Note: the PDK is modified. The flow below ran on ASAP7 with modified .lib files, in which the cells' delays, pin capacitances and power were randomly rescaled. The results are therefore not those of the original ASAP7. The other PDK files (.lef, .gds, wire RC) are unchanged.

==> src/rtl/inst_mem_loader.sv <==
// inst_mem_loader
//   Streams a program into instruction memory from a host byte interface.
//   Every four bytes are packed big-endian into one 32-bit word and written
//   at consecutive word addresses starting from 0. The core is held frozen
//   until a load finishes.
//
// Parameters
//   ADDR_W      instruction-memory word-address width (depth 2**ADDR_W)
//
// Ports
//   clock       system clock; all state changes on its rising edge
//   reset_n     asynchronous active-low reset
//   start       one-cycle request to begin a load (ignored while loading)
//   length      number of words to load, sampled with an accepted start
//   byte_valid  host byte valid
//   byte_data   host byte
//   byte_ready  loader accepts a byte this cycle (high only while loading)
//   mem_we      one-cycle instruction-memory write strobe
//   mem_addr    word address of the write
//   mem_wdata   word being written
//   core_hold   freezes the core; low only once a load has completed
//   busy        loading
//   done        load completed
//   error       last start carried an illegal length
//   checksum    XOR of every word written by the current or last load
module inst_mem_loader #(
   parameter int ADDR_W = 8
) (
   input  logic              clock,
   input  logic              reset_n,
   input  logic              start,
   input  logic [ADDR_W:0]   length,
   input  logic              byte_valid,
   input  logic [7:0]        byte_data,
   output logic              byte_ready,
   output logic              mem_we,
   output logic [ADDR_W-1:0] mem_addr,
   output logic [31:0]       mem_wdata,
   output logic              core_hold,
   output logic              busy,
   output logic              done,
   output logic              error,
   output logic [31:0]       checksum
);

   typedef enum logic [1:0] {IDLE, LOAD, DONE, ERROR} state_t;

   state_t            state;
   logic [1:0]        byte_cnt;
   logic [23:0]       shift_p0;
   logic [ADDR_W-1:0] word_idx;
   logic [ADDR_W-1:0] last_idx;
   logic              last_sent;

   logic              len_ok;
   logic [ADDR_W:0]   len_m1;
   logic              xfer;
   logic [31:0]       word_full;

   // Legal lengths are 1 .. 2**ADDR_W: either the top bit is clear, or it is
   // set with all lower bits zero (exactly 2**ADDR_W).
   assign len_ok    = (length != '0) && (!length[ADDR_W] || (length[ADDR_W-1:0] == '0));
   assign len_m1    = length - {{ADDR_W{1'b0}}, 1'b1};

   // Once the final word has been captured, further bytes offered during the
   // closing write cycle are handshaken but dropped.
   assign xfer      = byte_valid && (state == LOAD) && !last_sent;
   assign word_full = {shift_p0, byte_data};

   assign byte_ready = (state == LOAD);
   assign busy       = (state == LOAD);
   assign done       = (state == DONE);
   assign error      = (state == ERROR);
   assign core_hold  = (state != DONE);

   always_ff @(posedge clock or negedge reset_n) begin
      if (!reset_n) begin
         state     <= IDLE;
         byte_cnt  <= 2'd0;
         shift_p0  <= '0;
         word_idx  <= '0;
         last_idx  <= '0;
         last_sent <= 1'b0;
         mem_we    <= 1'b0;
         mem_addr  <= '0;
         mem_wdata <= '0;
         checksum  <= '0;
      end else begin
         mem_we <= 1'b0;
         case (state)
            IDLE, DONE, ERROR: begin
               if (start) begin
                  if (len_ok) begin
                     state     <= LOAD;
                     byte_cnt  <= 2'd0;
                     word_idx  <= '0;
                     last_idx  <= len_m1[ADDR_W-1:0];
                     last_sent <= 1'b0;
                     checksum  <= '0;
                  end else begin
                     state <= ERROR;
                  end
               end
            end
            LOAD: begin
               // Leave one cycle after the final word's write strobe.
               if (mem_we && last_sent)
                  state <= DONE;
               if (xfer) begin
                  byte_cnt <= byte_cnt + 2'd1;
                  if (byte_cnt == 2'd3) begin
                     mem_we    <= 1'b1;
                     mem_addr  <= word_idx;
                     mem_wdata <= word_full;
                     checksum  <= checksum ^ word_full;
                     // The index stops at the last word rather than wrapping.
                     if (word_idx == last_idx)
                        last_sent <= 1'b1;
                     else
                        word_idx <= word_idx + {{(ADDR_W-1){1'b0}}, 1'b1};
                  end else begin
                     shift_p0 <= {shift_p0[15:0], byte_data};
                  end
               end
            end
            default: state <= IDLE;
         endcase
      end
   end

endmodule
==> config.mk <==
export PLATFORM = asap7
export DESIGN_NAME = inst_mem_loader
export DESIGN_NICKNAME = d
export VERILOG_FILES = /design/src/rtl/inst_mem_loader.sv
export SDC_FILE = /design/constraint.sdc
export NUM_CORES = 1
export LEC_CHECK = 0
export BC_NLDM_LIB_FILES = /design/modified/asap7sc7p5t_AO_RVT_FF_nldm_211120.lib /design/modified/asap7sc7p5t_INVBUF_RVT_FF_nldm_220122.lib /design/modified/asap7sc7p5t_OA_RVT_FF_nldm_211120.lib /design/modified/asap7sc7p5t_SIMPLE_RVT_FF_nldm_211120.lib /design/modified/asap7sc7p5t_SEQ_RVT_FF_nldm_220123.lib
export BUFFER_PORTS_ARGS = -buffer_cell BUFx2_ASAP7_75t_R
export CAP_MARGIN = 20
export CORE_MARGIN = 1
export CORE_UTILIZATION = 50
export CORNER = BC
export DETAILED_ROUTE_END_ITERATION = 8
export GPL_TIMING_DRIVEN = 0
export PLACE_DENSITY = 0.73
export SLEW_MARGIN = 20
export SYNTH_ARGS = -nofsm -noshare
export SYNTH_HDL_FRONTEND = slang
export SYNTH_SLANG_ARGS = --single-unit
==> constraint.sdc <==
# times in ps, capacitances in fF
create_clock -name clock -period 230 [get_ports clock]
set_input_delay 23 -clock clock [delete_from_list [all_inputs] [get_ports clock]]
set_output_delay 23 -clock clock [all_outputs]
set_load 0.5 [all_outputs]
==> asap7_excerpts/config.mk <==
# Some lines of asap7/config.mk
# A value set with ?= is a default, which the design's own settings replace.
export DONT_USE_CELLS          = *x1p*_ASAP7* *xp*_ASAP7*
export DONT_USE_CELLS          += SDF* ICG*
export PLACE_DENSITY ?= 0.60
export MIN_ROUTING_LAYER       ?= M2
export MIN_CLK_ROUTING_LAYER   ?= M4
export MAX_ROUTING_LAYER       ?= M7
==> asap7_excerpts/tech.lef <==
# Some lines of asap7/lef/asap7_tech_1x_201209.lef
LAYER M1
  TYPE ROUTING ;
  DIRECTION VERTICAL ;
  PITCH 0.036 ;
  WIDTH 0.018 ;
END M1
LAYER M2
  TYPE ROUTING ;
  DIRECTION HORIZONTAL ;
  WIDTH 0.018 ;
  PITCH 0.045 0.036 ;
END M2
LAYER M3
  TYPE ROUTING ;
  DIRECTION VERTICAL ;
  PITCH 0.036 ;
  WIDTH 0.018 ;
END M3
LAYER M4
  TYPE ROUTING ;
  DIRECTION HORIZONTAL ;
  PITCH 0.048 ;
  WIDTH 0.024 ;
END M4
LAYER M5
  TYPE ROUTING ;
  DIRECTION VERTICAL ;
  PITCH 0.048 ;
  WIDTH 0.024 ;
END M5
LAYER M6
  TYPE ROUTING ;
  DIRECTION HORIZONTAL ;
  PITCH 0.064 ;
  WIDTH 0.032 ;
END M6
LAYER M7
  TYPE ROUTING ;
  DIRECTION VERTICAL ;
  PITCH 0.064 ;
  WIDTH 0.032 ;
  TYPE ROUTING ;
  DIRECTION VERTICAL ;
END M7
# Some lines of asap7/lef/asap7sc7p5t_28_R_1x_220121a.lef
SITE asap7sc7p5t
  CLASS CORE ;
  SIZE 0.054 BY 0.270 ;
END asap7sc7p5t
==> asap7_excerpts/setRC.tcl <==
# Some lines of asap7/setRC.tcl
# kohm/um and fF/um, for estimates until the routed wires are extracted.
set_layer_rc -layer M2 -resistance 4.62311E-02 -capacitance 1.84542E-01
set_layer_rc -layer M3 -resistance 3.63251E-02 -capacitance 1.53955E-01
set_layer_rc -layer M4 -resistance 2.03083E-02 -capacitance 1.89434E-01
set_layer_rc -layer M5 -resistance 1.93005E-02 -capacitance 1.71593E-01
set_layer_rc -layer M6 -resistance 1.18619E-02 -capacitance 1.76146E-01
set_layer_rc -layer M7 -resistance 1.25311E-02 -capacitance 1.47030E-01
set_wire_rc -signal -resistance 3.23151E-02 -capacitance 1.73323E-01
set_wire_rc -clock -resistance 5.13971E-02 -capacitance 1.44549E-01
==> asap7_excerpts/modified/cells.lib <==
/* modified .lib: these are not the original PDK's values */
/* Excerpt of the modified library that the flow read. It holds, for a selection of cell families,
   the type with the most total area after synthesis of run 1. It also covers part of the worst
   setup path after synthesis of run 1. Delay tables are given for some arcs of that path, cut to
   the rows and columns near its slews and loads. Of an arc's conditions, only those that set its
   delay on the path are kept. The other tables are samples, cut to their first index points. Units
   and nominal conditions, the same in each file, are given once. Other cells, attributes and tables
   are omitted. */
/* /design/modified/asap7sc7p5t_AO_RVT_FF_nldm_211120.lib (modified) */
library (asap7sc7p5t_AO_RVT_FF_nldm_211120) {
  delay_model : table_lookup;
  capacitive_load_unit (1,ff);
  leakage_power_unit : "1pW";
  time_unit : "1ps";
  voltage_unit : "1V";
  nom_voltage : 0.77;
  lu_table_template (delay_template_7x7_x1) {
    variable_1 : input_net_transition;
    variable_2 : total_output_net_capacitance;
  }
  power_lut_template (power_template_7x7_x1) {
    variable_1 : input_transition_time;
    variable_2 : total_output_net_capacitance;
  }
  cell (AO21x1_ASAP7_75t_R) {
    area : 0.08748;
    leakage_power () {
      value : 80.3748;
    }
    pin (Y) {
      direction : output;
      function : "(A1 * A2) + (B)";
      internal_power () {
        related_pin : "B";
        when : "(!A1 * !A2)";
        rise_power (power_template_7x7_x1) {
          index_1 ("5, 10, 20");
          index_2 ("0.72, 1.44, 2.88");
          values ( \
            "0.0847028, 0.0886876, 0.0921434", \
            "0.0806358, 0.0839147, 0.0874915", \
            "0.0782544, 0.0812267, 0.0850041" \
          );
        }
      }
    }
    pin (A1) {
      direction : input;
      capacitance : 0.644808;
    }
    pin (A2) {
      direction : input;
      capacitance : 0.65954;
    }
    pin (B) {
      direction : input;
      capacitance : 0.659842;
    }
  }
  cell (AOI21x1_ASAP7_75t_R) {
    area : 0.11664;
    pin (Y) {
      direction : output;
      function : "(!A1 * !B) + (!A2 * !B)";
      timing () {
        related_pin : "B";
        timing_sense : negative_unate;
        timing_type : combinational;
        when : "(A1 * !A2)";
        cell_rise (delay_template_7x7_x1) {
          index_1 ("5, 10");
          index_2 ("2.88, 5.76");
          values ( \
            "14.9488, 23.2433", \
            "16.6098, 24.945" \
          );
        }
      }
    }
    pin (A1) {
      direction : input;
      capacitance : 1.28938;
    }
    pin (A2) {
      direction : input;
      capacitance : 1.13336;
    }
    pin (B) {
      direction : input;
      capacitance : 1.29128;
    }
  }
}
/* /design/modified/asap7sc7p5t_INVBUF_RVT_FF_nldm_220122.lib (modified) */
library (asap7sc7p5t_INVBUF_RVT_FF_nldm_211120) {
  lu_table_template (delay_template_7x7_x1) {
    variable_1 : input_net_transition;
    variable_2 : total_output_net_capacitance;
  }
  cell (BUFx2_ASAP7_75t_R) {
    area : 0.0729;
    leakage_power () {
      value : 87.8484;
    }
    pin (Y) {
      direction : output;
      function : "A";
    }
    pin (A) {
      direction : input;
      capacitance : 0.623205;
    }
  }
  cell (BUFx3_ASAP7_75t_R) {
    area : 0.08748;
    pin (Y) {
      direction : output;
      function : "A";
      timing () {
        related_pin : "A";
        timing_sense : positive_unate;
        timing_type : combinational;
        cell_fall (delay_template_7x7_x1) {
          index_1 ("5, 10");
          index_2 ("2.88, 5.76");
          values ( \
            "13.0964, 15.677", \
            "14.6308, 17.2049" \
          );
        }
      }
    }
    pin (A) {
      direction : input;
      capacitance : 0.748994;
    }
  }
  cell (INVx1_ASAP7_75t_R) {
    area : 0.04374;
    leakage_power () {
      value : 36.204;
    }
    pin (Y) {
      direction : output;
      function : "!A";
      timing () {
        related_pin : "A";
        timing_sense : negative_unate;
        timing_type : combinational;
        cell_rise (delay_template_7x7_x1) {
          index_1 ("5, 10");
          index_2 ("0.72, 1.44");
          values ( \
            "6.69248, 9.2372", \
            "8.59699, 11.4041" \
          );
        }
      }
    }
    pin (A) {
      direction : input;
      capacitance : 0.765762;
    }
  }
}
/* /design/modified/asap7sc7p5t_OA_RVT_FF_nldm_211120.lib (modified) */
library (asap7sc7p5t_OA_RVT_FF_nldm_211120) {
  lu_table_template (delay_template_7x7_x1) {
    variable_1 : input_net_transition;
    variable_2 : total_output_net_capacitance;
  }
  power_lut_template (power_template_7x7_x1) {
    variable_1 : input_transition_time;
    variable_2 : total_output_net_capacitance;
  }
  cell (OA21x2_ASAP7_75t_R) {
    area : 0.10206;
    leakage_power () {
      value : 91.1626;
    }
    pin (Y) {
      direction : output;
      function : "(A1 * B) + (A2 * B)";
      internal_power () {
        related_pin : "B";
        when : "(!A1 * A2)";
        rise_power (power_template_7x7_x1) {
          index_1 ("5, 10");
          index_2 ("1.44, 2.88");
          values ( \
            "0.218889, 0.229019", \
            "0.212941, 0.222399" \
          );
        }
      }
    }
    pin (A1) {
      direction : input;
      capacitance : 0.624541;
    }
    pin (A2) {
      direction : input;
      capacitance : 0.654975;
    }
    pin (B) {
      direction : input;
      capacitance : 0.642684;
    }
  }
  cell (OA31x2_ASAP7_75t_R) {
    area : 0.2187;
    pin (Y) {
      direction : output;
      function : "(A1 * B1) + (A2 * B1) + (A3 * B1)";
      timing () {
        related_pin : "B1";
        timing_sense : positive_unate;
        timing_type : combinational;
        when : "(A1 * !A2 * !A3)";
        cell_fall (delay_template_7x7_x1) {
          index_1 ("10, 20");
          index_2 ("1.44, 2.88, 5.76");
          values ( \
            "22.8812, 26.193, 31.3702", \
            "26.5967, 29.8957, 35.0721" \
          );
        }
      }
    }
    pin (A1) {
      direction : input;
      capacitance : 0.986628;
    }
    pin (A2) {
      direction : input;
      capacitance : 0.990978;
    }
    pin (A3) {
      direction : input;
      capacitance : 1.17028;
    }
    pin (B1) {
      direction : input;
      capacitance : 0.561726;
    }
  }
}
/* /design/modified/asap7sc7p5t_SIMPLE_RVT_FF_nldm_211120.lib (modified) */
library (asap7sc7p5t_SIMPLE_RVT_FF_nldm_250407) {
  lu_table_template (delay_template_7x7) {
    variable_1 : input_net_transition;
    variable_2 : total_output_net_capacitance;
  }
  cell (AND3x1_ASAP7_75t_R) {
    area : 0.08748;
    cell_leakage_power : 51.5858;
    leakage_power () {
      value : 51.5858;
    }
    pin (Y) {
      direction : output;
      function : "(A * B * C)";
      timing () {
        related_pin : "A";
        timing_sense : positive_unate;
        timing_type : combinational;
        cell_rise (delay_template_7x7) {
          index_1 ("5, 10");
          index_2 ("0.72, 1.44");
          values ( \
            "12.3465, 14.3531", \
            "13.3308, 15.3262" \
          );
        }
      }
    }
    pin (A) {
      direction : input;
      capacitance : 0.601056;
    }
    pin (B) {
      direction : input;
      capacitance : 0.563451;
    }
    pin (C) {
      direction : input;
      capacitance : 0.593784;
    }
  }
  cell (NAND2x1_ASAP7_75t_R) {
    area : 0.08748;
    cell_leakage_power : 67.181;
    leakage_power () {
      value : 67.181;
    }
    pin (Y) {
      direction : output;
      function : "(!A) + (!B)";
      timing () {
        related_pin : "A";
        timing_sense : negative_unate;
        timing_type : combinational;
        cell_rise (delay_template_7x7) {
          index_1 ("5, 10, 20");
          index_2 ("0.72, 1.44");
          values ( \
            "10.159, 12.7819", \
            "12.3061, 14.9447", \
            "16.1055, 19.2451" \
          );
        }
      }
    }
    pin (A) {
      direction : input;
      capacitance : 1.00345;
    }
    pin (B) {
      direction : input;
      capacitance : 1.00491;
    }
  }
  cell (NOR3x1_ASAP7_75t_R) {
    area : 0.16038;
    cell_leakage_power : 52.3656;
    leakage_power () {
      value : 52.3656;
    }
    pin (Y) {
      direction : output;
      function : "(!A * !B * !C)";
      timing () {
        related_pin : "A";
        timing_sense : negative_unate;
        timing_type : combinational;
        cell_rise (delay_template_7x7) {
          index_1 ("5, 10, 20");
          index_2 ("0.72, 1.44");
          values ( \
            "6.15615, 8.05024", \
            "7.40646, 9.32592", \
            "8.9861, 11.5128" \
          );
        }
      }
    }
    pin (A) {
      direction : input;
      capacitance : 1.34912;
    }
    pin (B) {
      direction : input;
      capacitance : 1.3127;
    }
    pin (C) {
      direction : input;
      capacitance : 1.27577;
    }
  }
  cell (OR3x1_ASAP7_75t_R) {
    area : 0.08748;
    cell_leakage_power : 51.6928;
    leakage_power () {
      value : 51.6928;
    }
    pin (Y) {
      direction : output;
      function : "(A) + (B) + (C)";
    }
    pin (A) {
      direction : input;
      capacitance : 0.725601;
    }
    pin (B) {
      direction : input;
      capacitance : 0.680638;
    }
    pin (C) {
      direction : input;
      capacitance : 0.717357;
    }
  }
  cell (OR4x1_ASAP7_75t_R) {
    area : 0.10206;
    pin (Y) {
      direction : output;
      function : "(A) + (B) + (C) + (D)";
      timing () {
        related_pin : "D";
        timing_sense : positive_unate;
        timing_type : combinational;
        cell_fall (delay_template_7x7) {
          index_1 ("5, 10, 20");
          index_2 ("0.72, 1.44, 2.88");
          values ( \
            "24.2035, 26.9373, 31.409", \
            "24.9588, 27.6906, 32.1575", \
            "26.3897, 29.129, 33.5957" \
          );
        }
      }
    }
    pin (A) {
      direction : input;
      capacitance : 0.729192;
    }
    pin (B) {
      direction : input;
      capacitance : 0.681146;
    }
    pin (C) {
      direction : input;
      capacitance : 0.679691;
    }
    pin (D) {
      direction : input;
      capacitance : 0.699792;
    }
  }
  cell (TIEHIx1_ASAP7_75t_R) {
    area : 0.04374;
    cell_leakage_power : 0.778361;
    leakage_power () {
      value : 0.778361;
    }
    pin (H) {
      direction : output;
      function : "1";
    }
  }
  cell (XNOR2x2_ASAP7_75t_R) {
    area : 0.16038;
    cell_leakage_power : 111.143;
    leakage_power () {
      value : 111.143;
    }
    pin (Y) {
      direction : output;
      function : "(A * B) + (!A * !B)";
      timing () {
        related_pin : "A";
        timing_sense : non_unate;
        timing_type : combinational;
        cell_rise (delay_template_7x7) {
          index_1 ("5, 10");
          index_2 ("1.44, 2.88");
          values ( \
            "24.4677, 27.1432", \
            "25.831, 28.5129" \
          );
        }
      }
    }
    pin (A) {
      direction : input;
      capacitance : 1.09306;
    }
    pin (B) {
      direction : input;
      capacitance : 1.02448;
    }
  }
}
/* /design/modified/asap7sc7p5t_SEQ_RVT_FF_nldm_220123.lib (modified) */
library (asap7sc7p5t_SEQ_RVT_FF_nldm_220123) {
  lu_table_template (delay_template_7x7) {
    variable_1 : input_net_transition;
    variable_2 : total_output_net_capacitance;
  }
  power_lut_template (passive_power_template_7x1) {
    variable_1 : input_transition_time;
  }
  cell (DFFASRHQNx1_ASAP7_75t_R) {
    area : 0.37908;
    leakage_power () {
      value : 139.19;
    }
    pin (QN) {
      direction : output;
      function : "IQN";
      timing () {
        related_pin : "CLK";
        timing_sense : non_unate;
        timing_type : rising_edge;
        cell_fall (delay_template_7x7) {
          index_1 ("5, 10, 20");
          index_2 ("1.44, 2.88");
          values ( \
            "43.2715, 50.0296", \
            "44.9164, 51.6751", \
            "47.9081, 54.676" \
          );
        }
      }
    }
    pin (CLK) {
      direction : input;
      capacitance : 0.523278;
      internal_power () {
        when : "(!D * !RESETN * !SETN * !QN)";
        rise_power (passive_power_template_7x1) {
          index_1 ("5, 10");
          values ( \
            "0.250875, 0.247245" \
          );
        }
      }
    }
    pin (D) {
      direction : input;
      capacitance : 0.648366;
    }
    pin (RESETN) {
      direction : input;
      capacitance : 0.835025;
    }
    pin (SETN) {
      direction : input;
      capacitance : 1.21104;
    }
    ff (IQN,IQNN) {
      clear : "!SETN";
      clocked_on : "CLK";
      next_state : "!D";
      preset : "!RESETN";
    }
  }
}
# results with the modified .lib
* Use of the excerpt's cells after synthesis of run 1
** Instances and area
- DFFASRHQNx1 :: number 118, area 44.731 µm²
- AO21x1 :: number 99, area 8.661 µm²
- OA21x2 :: number 54, area 5.511 µm²
- INVx1 :: number 125, area 5.468 µm²
- AND3x1 :: number 47, area 4.112 µm²
- NAND2x1 :: number 41, area 3.587 µm²
- BUFx2 :: number 29, area 2.114 µm²
- XNOR2x2 :: number 5, area 0.802 µm²
- AOI21x1 :: number 6, area 0.700 µm²
- OR3x1 :: number 7, area 0.612 µm²
- NOR3x1 :: number 2, area 0.321 µm²
- OR4x1 :: number 3, area 0.306 µm²
- OA31x2 :: number 1, area 0.219 µm²
- BUFx3 :: number 2, area 0.175 µm²
- TIEHIx1 :: number 1, area 0.044 µm²
- other types (19) :: number 53, area 6.415 µm²
- total :: number 593, area 83.777 µm²

* Slew, load and delay along the worst setup path after synthesis of run 1
OpenSTA, ideal clock, no wires.
** Start of the path
- Path kind :: reg-to-reg
- Clock arrival at the launching flip-flop :: 0.0 ps
** Arc by arc
- DFFASRHQNx1 :: pins CLK->QN, transitions rise->fall, input slew 0.0 ps, load capacitance 2.04 fF, cell delay 44.4 ps, output arrival 44.4 ps
- OR2x2 :: pins A->Y, transitions fall->fall, input slew 23.9 ps, load capacitance 0.75 fF, cell delay 18.5 ps, output arrival 63.0 ps
- BUFx3 :: pins A->Y, transitions fall->fall, input slew 6.3 ps, load capacitance 5.46 fF, cell delay 15.8 ps, output arrival 78.8 ps
- OR4x1 :: pins D->Y, transitions fall->fall, input slew 11.7 ps, load capacitance 1.94 fF, cell delay 29.5 ps, output arrival 108.3 ps
- OA31x2 :: pins B1->Y, transitions fall->fall, input slew 16.0 ps, load capacitance 4.54 fF, cell delay 31.4 ps, output arrival 139.7 ps
- BUFx6f :: pins A->Y, transitions fall->fall, input slew 19.2 ps, load capacitance 6.71 fF, cell delay 17.4 ps, output arrival 157.0 ps
- AOI21x1 :: pins B->Y, transitions fall->rise, input slew 8.9 ps, load capacitance 4.30 fF, cell delay 20.4 ps, output arrival 177.4 ps
- AO32x2 :: pins A2->Y, transitions rise->rise, input slew 35.8 ps, load capacitance 0.65 fF, cell delay 28.3 ps, output arrival 205.7 ps
** At the end point
- Arrival time :: 205.7 ps
- Data required time :: 214.0 ps
- Path slack :: 8.3 ps

# results with the modified .lib
==> impl_results.md, run 1 <==
- Pins Over Slew Limit: 0
- CP endpoint kind: register
- Fmax: 4390 MHz
- Clock Skews: 3.58 ps
- Pwr per Cell Area: 26300 mW/mm2
- #FFs+latches synth: approximately 120
- Synth top cells by count: INVx1 (125), DFFASRHQNx1 (118), AO21x1 (99)
- Multi-input logic area: 31.2 um2
- Peak VDD IR: slightly above 6 mV
- PortBufs: between 90 and 100
- Cell taking the most area after synthesis: DFFASRHQNx1
- Rows: 47
- YS warnings: 1
- Crit path buffers/inverters: 2
- Util after Layout: 0.662
- # diodes: 0
- Detailed placement HPWL: approximately 1.3 mm
- Final period util: 0.990
- Worst r2r src: last_sent$_DFFE_PN0P_
- Die X-Extent: 14.9 um
- Clock Root Buffer: BUFx4
- Clock latency on the worst-skew pair: 60 ps
- Total GRT Usage: 0.105
- IO Count: 99
- Wire per inst: 1.92 um
- DRC viols: 0
- CTS tree: built
- Setup-failing EPs final: 0
- Worst min-delay path startpoint: length[4]
- Pre-CTS worst setup slack: -10.5 ps
- Synthesis-to-layout area growth: 29.3%
- Post-synth ARST share: 1.00
- CTS Buf Count: 17
- Crit Path Category: register to register
- Post-Syn Area: 83.8 um2
- CP Cell Sequence: NAND2x1 -> OR4x1 -> OA31x2 -> BUFx6f -> BUFx2 -> AO21x1 -> AO21x1
- TritonRoute pass-1 iters: 4
- Fillcell total: roughly 850
- Leakage power: 49.7 nW
- Crit path time final: 228 ps
- CORE AREA: around 160 um2
- Max cap viols: 0
- Setup TNS: 0 ps
- Hold Path Class: primary input to register
- Synth Flop Type: DFFASRHQNx1
- Unrepaired setup endpoints after global routing: yes
- Top cells by area, synth: DFFASRHQNx1 (53%), AO21x1 (10%), OA21x2 (6.6%)
- Clock slew at reported path FFs: 10 ps
- Fin worst setup slack: 2.32 ps
- Final hold vios: 0
- Vias in the first global route: 5921
- Global route total overflow: 0
- Worst setup path startpoint: last_sent$_DFFE_PN0P_
- CP max-delay cell: DFFASRHQNx1
- Sinks on the clock net: ~120
- Total power: 2.85 mW
- Largest fanout on the critical path: 10
- Sequential share of the synthesized area: 0.534
- Register area: roughly 45 um2
- Top-count cell post-synth: INVx1
- Clock buffer depth: 2
- CP Launch Type: register
- Required time of the critical path: 273 ps
- Htree depth: 4
- Least-Margin Pin Slew: 138 ps
- Largest net degree at the start of global routing: 43
- Post-DRT Antenna Nets: 0
- Hold_ws: about 1.8 ps
- Delay-heaviest family, CP: compound AO/OA/AOI/OAI gates
- Post-synth top area share: 0.534
- Syn Area/Cell: 0.141 um2
- Outcome: finished, final reports clean
- Cells after Synth: 593
- Vias/cell: between 6 and 7
- Die Y: approximately 15 um
- Layout Nets: 895
- Die area: about 220 um2
- Initial Utilization: 0.512
- Vias: 6484
- Slew headroom: 0.568
- Final wirelength: 1.89 mm
- Layout cell share with drive strength beyond 1: 0.338
- Largest stage delay on the critical path: approximately 60 ps
- Post-synth cell types: 34
- Critical path arrival: ~270 ps
- First-pass GRT wire length: 3.02 mm
- Initial drt markers: between 150 and 200
- Most frequent CP cell: AO21x1
- GP Congestion: 0.575
## path summary, 6_finish.rpt
kind | end | slack [ps] | depth (start not counted)
worst min-delay path | last_idx[5]$_DFFE_PN0P_ | 2 | 4
worst max register to register | checksum[10]$_DFFE_PN0P_ | 2 | 7
max in group asynchronous | checksum[16]$_DFFE_PN0P_ | 160 | 5
worst max-delay path | checksum[10]$_DFFE_PN0P_ | 2 | 7
worst min register to register | last_idx[6]$_DFFE_PN0P_ | 43 | 1
min in group asynchronous | shift_p0[22]$_DFFE_PN0P_ | 6 | 5
## worst register-to-register path: stages (launching register included)
cell and delay (ps):
DFFASRHQNx1 59, NAND2x1 28, OR4x1 20, OA31x2 30, BUFx6f 15, BUFx2 23, AO21x1 20, AO21x1 17
## layout make-up
| class | count | area share |
|---|---|---|
| sequential | 118 | 0.413 |
| multi-input combinational | 317 | 0.288 |
| timing repair buffer | 146 | 0.106 |
| inverter | 125 | 0.0510 |
| tie | 118 | 0.0476 |
| clock buffer | 25 | 0.0425 |
| tap | 94 | 0.0253 |
| buffer | 31 | 0.0231 |
| clock inverter | 7 | 0.00444 |
## routing by layer
metal / global-route usage / vias to the layer above / wire [um]
M7: 0 / - / 0
M6: 0 / 0 / 0
M5: 0.0309 / 0 / 51
M4: 0.0353 / 65 / 226
M3: 0.205 / 500 / 924
M2: 0.248 / 3544 / 683
M1: - / 2375 / -
## power by group
group | switching, mW | internal, mW | leakage [nW]
sequential | 0.198 | 0.839 | 9.85
clock | 0.338 | 0.329 | 4.66
combinational | 0.623 | 0.526 | 35.2
total | 1.16 | 1.69 | 49.7
## repair_timing
item                                   CTS  global route
setup buffers                            7             4
pin swaps                                2             2
resized for setup                        7             5
hold buffers                            35             0
setup endpoints to repair               33            52
endpoints found under the hold margin   72             0
## cell families after synthesis
family,synth area share
AND/OR/NAND/NOR,0.136
AO/OA/AOI/OAI,0.222
buffers and inverters,0.0943
flip-flops,0.534
XOR/XNOR,0.0134
other,0.000522
## layout by cell type, fill, tap and decap left out, drive strengths merged
cell type / synthesis / routed
BUF: 32 / 202
INV: 125 / 132
DFFASRHQN: 118 / 118
TIEHI: 1 / 118
AO21: 99 / 99
OA21: 54 / 54
AND3: 47 / 47
NAND2: 41 / 41
AND2: 9 / 9
OR3: 7 / 7
AO221: 7 / 7
AO22: 7 / 7
AOI21: 6 / 6
AND4: 5 / 5
XNOR2: 5 / 5
OR2: 4 / 4
OAI21: 4 / 4
OR4: 4 / 4
NOR2: 3 / 3
XOR2: 2 / 2
AND5: 2 / 2
NOR3: 2 / 2
OA211: 2 / 2
AOI221: 1 / 1
OA222: 1 / 1
OA31: 1 / 1
AO32: 1 / 1
NAND3: 1 / 1
AOI22: 1 / 1
OAI22: 1 / 1
## flip-flops by register name (all words and copies together), names as in the netlist
| register | count |
|---|---|
| byte_cnt | 2 |
| checksum | 32 |
| last_idx | 8 |
| last_sent | 1 |
| mem_addr | 8 |
| mem_wdata | 32 |
| mem_we | 1 |
| shift_p0 | 24 |
| state | 2 |
| word_idx | 8 |
## stage by stage
step,instance area [um2],instances
floorplan,88.9,710
global placement,98.8,902
detailed placement,99.4,904
CTS,108,978
global route,108,981
finish,108,981
Power figures use the tool's default switching activity.
==> run 2: changes to the inputs <==
--- a/config.mk
+++ b/config.mk
@@ -5,6 +5,7 @@
 export SDC_FILE = /design/constraint.sdc
 export NUM_CORES = 1
 export LEC_CHECK = 0
+export ABC_CLOCK_PERIOD_IN_PS = 230
 export BC_NLDM_LIB_FILES = /design/modified/asap7sc7p5t_AO_RVT_FF_nldm_211120.lib /design/modified/asap7sc7p5t_INVBUF_RVT_FF_nldm_220122.lib /design/modified/asap7sc7p5t_OA_RVT_FF_nldm_211120.lib /design/modified/asap7sc7p5t_SIMPLE_RVT_FF_nldm_211120.lib /design/modified/asap7sc7p5t_SEQ_RVT_FF_nldm_220123.lib
 export BUFFER_PORTS_ARGS = -buffer_cell BUFx2_ASAP7_75t_R
 export CAP_MARGIN = 20
@@ -14,6 +15,7 @@
 export DETAILED_ROUTE_END_ITERATION = 8
 export GPL_TIMING_DRIVEN = 0
 export PLACE_DENSITY = 0.73
+export SETUP_SLACK_MARGIN = 40.0
 export SLEW_MARGIN = 20
 export SYNTH_ARGS = -nofsm -noshare
 export SYNTH_HDL_FRONTEND = slang
==> constraint.sdc (replaced) <==
# times in ps, capacitances in fF
create_clock -name clock -period 230 [get_ports clock]
set_input_delay 34.5 -clock clock [delete_from_list [all_inputs] [get_ports clock]]
set_output_delay 34.5 -clock clock [all_outputs]
set_load 0.5 [all_outputs]
# results with the modified .lib
==> run 2 against run 1 <==
  * Clock power up 10%
  * Sequential share of layout area down 4.4 points
  * Combinational power up 21%
  * Total power up 12%
  * Critical path type unchanged
  * Critical endpoint is now checksum[30]$_DFFE_PN0P_
  * Highest routed layer unchanged
==> impl_results.md, run 2 (synthesis gave the netlist of run 1 again) <==
- Max cap viols: 0 (unchanged)
- Htree depth: 4 (unchanged)
- Fillcell total: 694 (was 853)
- Unrepaired setup endpoints after global routing: yes (unchanged)
- Final hold vios: 0 (unchanged)
- Commonest non-fill, non-tap cell in the layout: INVx1 (was BUFx2)
- Final wirelength: 2.15 mm (was 1.89 mm)
- Hold Path Class: primary input to register (unchanged)
- Synthesis-to-layout area growth: 44.9% (was 29.3%)
- Die X-Extent: 14.9 um (unchanged)
- Total GRT Usage: 0.110 (was 0.105)
- Post-DRT Antenna Nets: 0 (unchanged)
- Critical path arrival: 284 ps (was 271 ps)
- CP Cell Sequence: BUFx3 -> OR4x1 -> OA31x2 -> BUFx6f -> BUFx12f -> BUFx12f -> AO21x1 -> AO21x1 (was NAND2x1 -> OR4x1 -> OA31x2 -> BUFx6f -> BUFx2 -> AO21x1 -> AO21x1)
- Rows: 47 (unchanged)
- Most frequent cells in the layout: INVx1 (120), DFFASRHQNx1 (118), TIEHIx1 (118) (was BUFx2 (160), INVx1 (121), DFFASRHQNx1 (118), TIEHIx1 (118), AO21x1 (99))
- Layout Nets: 930 (was 895)
- DRC viols: 0 (unchanged)
- Clock slew at reported path FFs: 11 ps (was 10 ps)
- Multi-input logic area: 33.9 um2 (was 31.2 um2)
- Peak VDD IR: 7.25 mV (was 6.12 mV)
- FF-to-FF path depth: 8 (was 7)
- Required time of the critical path: 285 ps (was 273 ps)
- Pins Over Slew Limit: 0 (unchanged)
- Hold_ws: 1.93 ps (was 1.78 ps)
- Clock Skews: 4.09 ps (was 3.58 ps)
- Non-Filler Instances: 1016 (was 981)
- Layout cell share with drive strength beyond 1: 0.406 (was 0.338)
- Largest stage delay on the critical path: 52 ps (was 59 ps)
- CP max-delay cell: DFFASRHQNx1 (unchanged)
- IO Count: 99 (unchanged)
- Detailed placement HPWL: 1.33 mm (was 1.34 mm)
- Largest net degree at the start of global routing: 50 (was 43)
- # diodes: 0 (unchanged)
- Fmax: 4360 MHz (was 4390 MHz)
- Worst hold stages: 3 (was 4)
- Crit path buffers/inverters: 4 (was 2)
- Leakage power: 70.8 nW (was 49.7 nW)
- CTS tree: built (unchanged)
- Slew headroom: 0.748 (was 0.568)
- Crit path time final: 230 ps (was 228 ps)
- Crit Path Category: register to register (unchanged)
- Clock latency on the worst-skew pair: 61 ps (was 60 ps)
- Vias: 6871 (was 6484)
- Vias/cell: 6.76 (was 6.61)
- Delay-heaviest family, CP: buffers and inverters (was compound AO/OA/AOI/OAI gates)
- TritonRoute pass-1 iters: 4 (unchanged)
- Levels on crit path: 8 (was 7)
- Initial Utilization: 0.512 (unchanged)
- Clock Root Buffer: BUFx4 (unchanged)
- Final period util: 0.998 (was 0.990)
- Total power: 3.20 mW (was 2.85 mW)
- CP endpoint kind: register (unchanged)
- Least-Margin Pin Slew: 80.6 ps (was 138 ps)
- Setup-failing EPs final: 0 (unchanged)
- DP Cell Count: 904 (unchanged)
- CP Launch Type: register (unchanged)
- Biggest regs: checksum (32), mem_wdata (32), shift_p0 (24) (unchanged)
- Fin area: 121 um2 (was 108 um2)
- Setup TNS: 0 ps (unchanged)
- CORE AREA: 164 um2 (unchanged)
- Vias in the first global route: 6151 (was 5921)
- Dpl cell area: 99.9 um2 (was 99.4 um2)
- Largest fanout on the critical path: 5 (was 10)
- Global route total overflow: 0 (unchanged)
- Sinks on the clock net: 118 (unchanged)
- Clock buffer depth: 2 (unchanged)
- First-pass GRT wire length: 3.16 mm (was 3.02 mm)
- GP Congestion: 0.552 (was 0.575)
- PortBufs: 98 (unchanged)
- Wire per inst: 2.12 um (was 1.92 um)
- Register area: 44.7 um2 (unchanged)
- Outcome: finished, final reports clean (unchanged)
- CTS Buf Count: 17 (unchanged)
- Die area: 223 um2 (unchanged)
- Pwr per Cell Area: 26300 mW/mm2 (about the same)
- Die Y: 14.9 um (unchanged)
- Initial drt markers: 182 (was 196)
run 2: area by class of cell:
type,instances,share of cell area
Tap cell,94,0.0226
Buffer,32,0.0501
Timing Repair inverter,1,0.000961
Clock inverter,8,0.00480
Tie cell,118,0.0425
Sequential cell,118,0.368
Multi-Input combinational cell,318,0.279
Inverter,125,0.0466
Timing Repair Buffer,178,0.143
Clock buffer,24,0.0418
run 2: tightest hold or removal path, stage by stage:
cell,delay [ps]
BUFx2,10
BUFx2,14
AO21x1,16
run 2: path summary, 6_finish.rpt:
kind                                    startpoint                       end  slack (ps)
max                           state[0]$_DFFE_PN0P_  checksum[30]$_DFFE_PN0P_         0.4
min                                   byte_data[4]  mem_wdata[4]$_DFFE_PN0P_           2
max reg2reg                   state[0]$_DFFE_PN0P_  checksum[30]$_DFFE_PN0P_         0.4
min reg2reg                last_idx[6]$_DFFE_PN0P_   last_idx[6]$_DFFE_PN0P_          44
max in group asynchronous                  reset_n   word_idx[4]$_DFFE_PN0P_         182
min in group asynchronous                  reset_n   last_idx[6]$_DFFE_PN0P_           7
run 2: power by group:
| group | switching [mW] | internal (mW) |
|---|---|---|
| clock | 0.366 | 0.371 |
| combinational | 0.712 | 0.675 |
| sequential | 0.236 | 0.838 |
| total | 1.31 | 1.88 |
run 2: what timing repair did:
action | 4_1_cts | 5_1_grt
gates cloned | 8 | 12
resized for setup | 136 | 71
endpoints found under the setup margin | 115 | 113
setup buffers | 33 | 10
hold endpoints to repair | 54 | 1
pin swaps | 18 | 23
hold buffers | 16 | 1
run 2: layer usage:
metal / up-vias / part of all wire / global-route usage / wire length (um)
M1: 2449 / - / - / -
M2: 3721 / 0.33 / 0.253 / 709
M3: 637 / 0.51 / 0.224 / 1100
M4: 64 / 0.13 / 0.0347 / 287
M5: 0 / 0.024 / 0.0252 / 52
M6: 0 / 0 / 0 / 0
M7: - / 0 / 0 / 0
run 2: per-stage QoR:
stage,worst slack [ps],utilization
2_1_floorplan,15.2,-
3_3_place_gp,-2.24,0.606
3_5_place_dp,-3.18,0.610
4_1_cts,2.85,0.708
5_1_grt,-5.38,0.741
6_report,0.419,0.741
==> run 3: changes to the inputs <==
--- a/config.mk
+++ b/config.mk
@@ -5,11 +5,11 @@
 export SDC_FILE = /design/constraint.sdc
 export NUM_CORES = 1
 export LEC_CHECK = 0
+export ABC_AREA = 1
 export ABC_CLOCK_PERIOD_IN_PS = 230
 export BC_NLDM_LIB_FILES = /design/modified/asap7sc7p5t_AO_RVT_FF_nldm_211120.lib /design/modified/asap7sc7p5t_INVBUF_RVT_FF_nldm_220122.lib /design/modified/asap7sc7p5t_OA_RVT_FF_nldm_211120.lib /design/modified/asap7sc7p5t_SIMPLE_RVT_FF_nldm_211120.lib /design/modified/asap7sc7p5t_SEQ_RVT_FF_nldm_220123.lib
 export BUFFER_PORTS_ARGS = -buffer_cell BUFx2_ASAP7_75t_R
 export CAP_MARGIN = 20
-export CORE_MARGIN = 1
 export CORE_UTILIZATION = 50
 export CORNER = BC
 export DETAILED_ROUTE_END_ITERATION = 8
# results with the modified .lib
==> run 3 against run 2 <==
  * Synthesized cell count rose by 9.8%
  * Sequential power grew 24%
  * Utilization down 5.4 points
  * Critical path type unchanged
  * Highest routed layer unchanged
==> impl_results.md, run 3 <==
- Outcome: finished, final reports clean (unchanged)
- Htree depth: 4 (unchanged)
- P_int: 2.40 mW (was 1.88 mW)
- Grt M4 use: 0.0346 (was 0.0347)
- PortBufs: 98 (unchanged)
- Vias/cell: 6.29 (was 6.76)
- Synthesis-to-layout area growth: 35.6% (was 44.9%)
- CTS Buf Count: 17 (unchanged)
- TritonRoute pass-1 iters: 4 (unchanged)
- Fillcell total: 853 (was 694)
- Syn Area/Cell: 0.137 um2 (was 0.141 um2)
- Top cells by area, synth: DFFASRHQNx1 (50%), NOR2x1 (14%), AO21x1 (8.9%) (was DFFASRHQNx1 (53%), AO21x1 (10%), OA21x2 (6.6%))
- Vias: 6566 (was 6871)
- Clock slew at reported path FFs: 10 ps (was 11 ps)
- Cell taking the most area after synthesis: DFFASRHQNx1 (unchanged)
- Final period util: 0.935 (was 0.998)
- Max cap viols: 0 (unchanged)
- Die Y: 15.4 um (was 14.9 um)
- Clock buffer depth: 2 (unchanged)
- Initial Utilization: 0.507 (was 0.512)
- Hold Path Class: primary input to register (unchanged)
- #FFs+latches synth: 118 (unchanged)
- Layout cell share with drive strength beyond 1: 0.334 (was 0.406)
- Sinks on the clock net: 118 (unchanged)
- Initial drt markers: 115 (was 182)
- Crit path time final: 215 ps (was 230 ps)
- Net switching power: 2.23 mW (was 1.31 mW)
- Largest fanout on the critical path: 7 (was 5)
- Critical path arrival: 257 ps (was 284 ps)
- Post-synth ARST share: 1.00 (unchanged)
- Hold_ws: 2.56 ps (was 1.93 ps)
- Pins Over Slew Limit: 0 (unchanged)
- Worst hold stages: 4 (was 3)
- Global route total overflow: 0 (unchanged)
- Crit Path Category: register to register (unchanged)
- GP Congestion: 0.540 (was 0.552)
- Die area: 236 um2 (was 223 um2)
- CP Launch Type: register (unchanged)
- Die X-Extent: 15.4 um (was 14.9 um)
- Layout Nets: 954 (was 930)
- Worst setup path startpoint: state[1]$_DFFE_PN0P_ (was state[0]$_DFFE_PN0P_)
- Synth Flop Type: DFFASRHQNx1 (unchanged)
- Sw frac: 0.481 (was 0.411)
- Detailed placement HPWL: 1.33 mm (about the same)
- Pwr per Cell Area: 38200 mW/mm2 (was 26300 mW/mm2)
- Clock share of power: 0.142 (was 0.230)
- Logic pwr share: 0.570 (was 0.434)
- Synth top cells by count: NOR2x1 (147), DFFASRHQNx1 (118), INVx1 (108) (was INVx1 (125), DFFASRHQNx1 (118), AO21x1 (99))
- Unrepaired setup endpoints after global routing: yes (unchanged)
- Post-synth cell types: 19 (was 34)
- Total GRT Usage: 0.103 (was 0.110)
- M2 Use GR: 0.229 (was 0.253)
- Part of the power in registers: 0.288 (was 0.336)
- Slew headroom: 0.645 (was 0.748)
- Setup TNS: 0 ps (unchanged)
- Leakage power: 59.6 nW (was 70.8 nW)
- Biggest regs: checksum (32), mem_wdata (32), shift_p0 (24) (unchanged)
- Post-DRT Antenna Nets: 0 (unchanged)
- First-pass GRT wire length: 3.05 mm (was 3.16 mm)
- CP endpoint kind: register (unchanged)
- Rows: 49 (was 47)
- DRC viols: 0 (unchanged)
- Required time of the critical path: 272 ps (was 285 ps)
- Sequential share of the synthesized area: 0.500 (was 0.534)
- Util after Layout: 0.687 (was 0.741)
- Setup-failing EPs final: 0 (unchanged)
- Post-synth top area share: 0.500 (was 0.534)
- M3 usage: 0.209 (was 0.224)
- Vias in the first global route: 6317 (was 6151)
- Final hold vios: 0 (unchanged)
- FF-to-FF path depth: 11 (was 8)
- GRT Max-Usage Layer: M2 (unchanged)
- Wire per inst: 1.84 um (was 2.12 um)
- Clock Root Buffer: BUFx4 (unchanged)
- Clock latency on the worst-skew pair: 60 ps (was 61 ps)
- Register area: 44.7 um2 (unchanged)
- Cells after Synth: 651 (was 593)
- Top-count cell post-synth: NOR2x1 (was INVx1)
- Worst min-delay path startpoint: byte_data[2] (was byte_data[4])
- CORE AREA: 176 um2 (was 164 um2)
- CTS tree: built (unchanged)
- IO Count: 99 (unchanged)
- YS warnings: 1 (unchanged)
- Post-Syn Area: 89.4 um2 (was 83.8 um2)
- Multi-input logic area: 40.7 um2 (was 33.9 um2)
- Most frequent cells in the layout: DFFASRHQNx1 (118), TIEHIx1 (118), NOR2x1 (115) (was INVx1 (120), DFFASRHQNx1 (118), TIEHIx1 (118))
- # diodes: 0 (unchanged)
- Largest net degree at the start of global routing: 45 (was 50)
- Final wirelength: 1.92 mm (was 2.15 mm)
- Worst r2r src: state[1]$_DFFE_PN0P_ (was state[0]$_DFFE_PN0P_)
- Clock Skews: 3.43 ps (was 4.09 ps)
- Peak VDD IR: 8.69 mV (was 7.25 mV)
- Fmax: 4650 MHz (was 4360 MHz)
- Least-Margin Pin Slew: 114 ps (was 80.6 ps)
==> run 3: cell types whose count changed after synthesis, moves of 17 or more <==
cell / previous run / this run
OAI21x1: 4 / 22
AND2x2: 9 / 40
AND3x1: 47 / 16
NOR2x1: 3 / 147
NAND2x1: 41 / 15
AOI21x1: 6 / 37
INVx1: 125 / 108
OA21x2: 54 / 2
==> run 3: metal layers <==
metal	wire [um]	share of wire
M2	695	0.36
M6	0	0
M4	197	0.10
M5	61	0.032
M3	966	0.50
M7	0	0
==> run 3: power groups by stage <==
stage	clock, mW	sequential [mW]	combinational, mW
floorplan	0	1.28	1.70
global placement	0	1.32	2.09
detailed placement	0	1.33	2.13
CTS	0.664	1.32	2.47
global route	0.691	1.35	2.77
finish	0.659	1.33	2.63
==> run 3: worst paths after layout <==
check,to,slack (ps)
setup / recovery,checksum[24]$_DFFE_PN0P_,15
hold / removal,checksum[2]$_DFFE_PN0P_,3
setup reg to reg,checksum[24]$_DFFE_PN0P_,15
hold reg to reg,checksum[29]$_DFFE_PN0P_,47
max in group asynchronous,mem_addr[0]$_DFFE_PN0P_,170
min in group asynchronous,mem_wdata[19]$_DFFE_PN0P_,6
==> run 3: timing repair <==
item                                    in CTS  in global routing
gates resized for setup                     92                 53
endpoints found under the setup margin     119                100
pin swaps                                    1                  6
hold buffers                                13                  0
cloned                                       7                  1
hold endpoints to repair                    57                  0
setup buffers                               18                  7
==> run 3: cell families (layout without fill, tap and decap cells) <==
kind of cell    Yosys count  in the layout  synth area share
flops                   118            118             0.500
compound gates          152            152             0.168
xor+xnor                 19             19            0.0341
other cells               1            118          0.000489
buf+inv                 140            318            0.0799
simple gates            221            221             0.217
==> run 3: layout make-up <==
cell class                      count  area share
Sequential cell                   118       0.369
Multi-Input combinational cell    392       0.335
Timing Repair Buffer              146       0.112
Tie cell                          118      0.0426
Inverter                          112      0.0416
Clock buffer                       24      0.0366
Buffer                             28      0.0346
Tap cell                           98      0.0236
Clock inverter                      8     0.00433
==> run 3: through the flow <==
step           cells  power (mW)  instance area, um2  worst slack, ps
2_1_floorplan    768        2.99                94.9             19.4
3_3_place_gp     964        3.41                 105            -6.74
3_5_place_dp     966        3.46                 106            -9.03
4_1_cts         1036        4.46                 118             19.0
5_1_grt         1044        4.81                 121             8.71
6_report        1044        4.63                 121             14.9
==> run 3: critical path: stages (launching register included) <==
cell	delay, ps
DFFASRHQNx1	49
INVx2	13
NOR2x1	12
BUFx6f	18
NOR2x2	10
INVx3	9
OAI21x1	13
BUFx6f	17
BUFx12f	15
BUFx12f	16
NAND2x2	9
OAI21x1	7
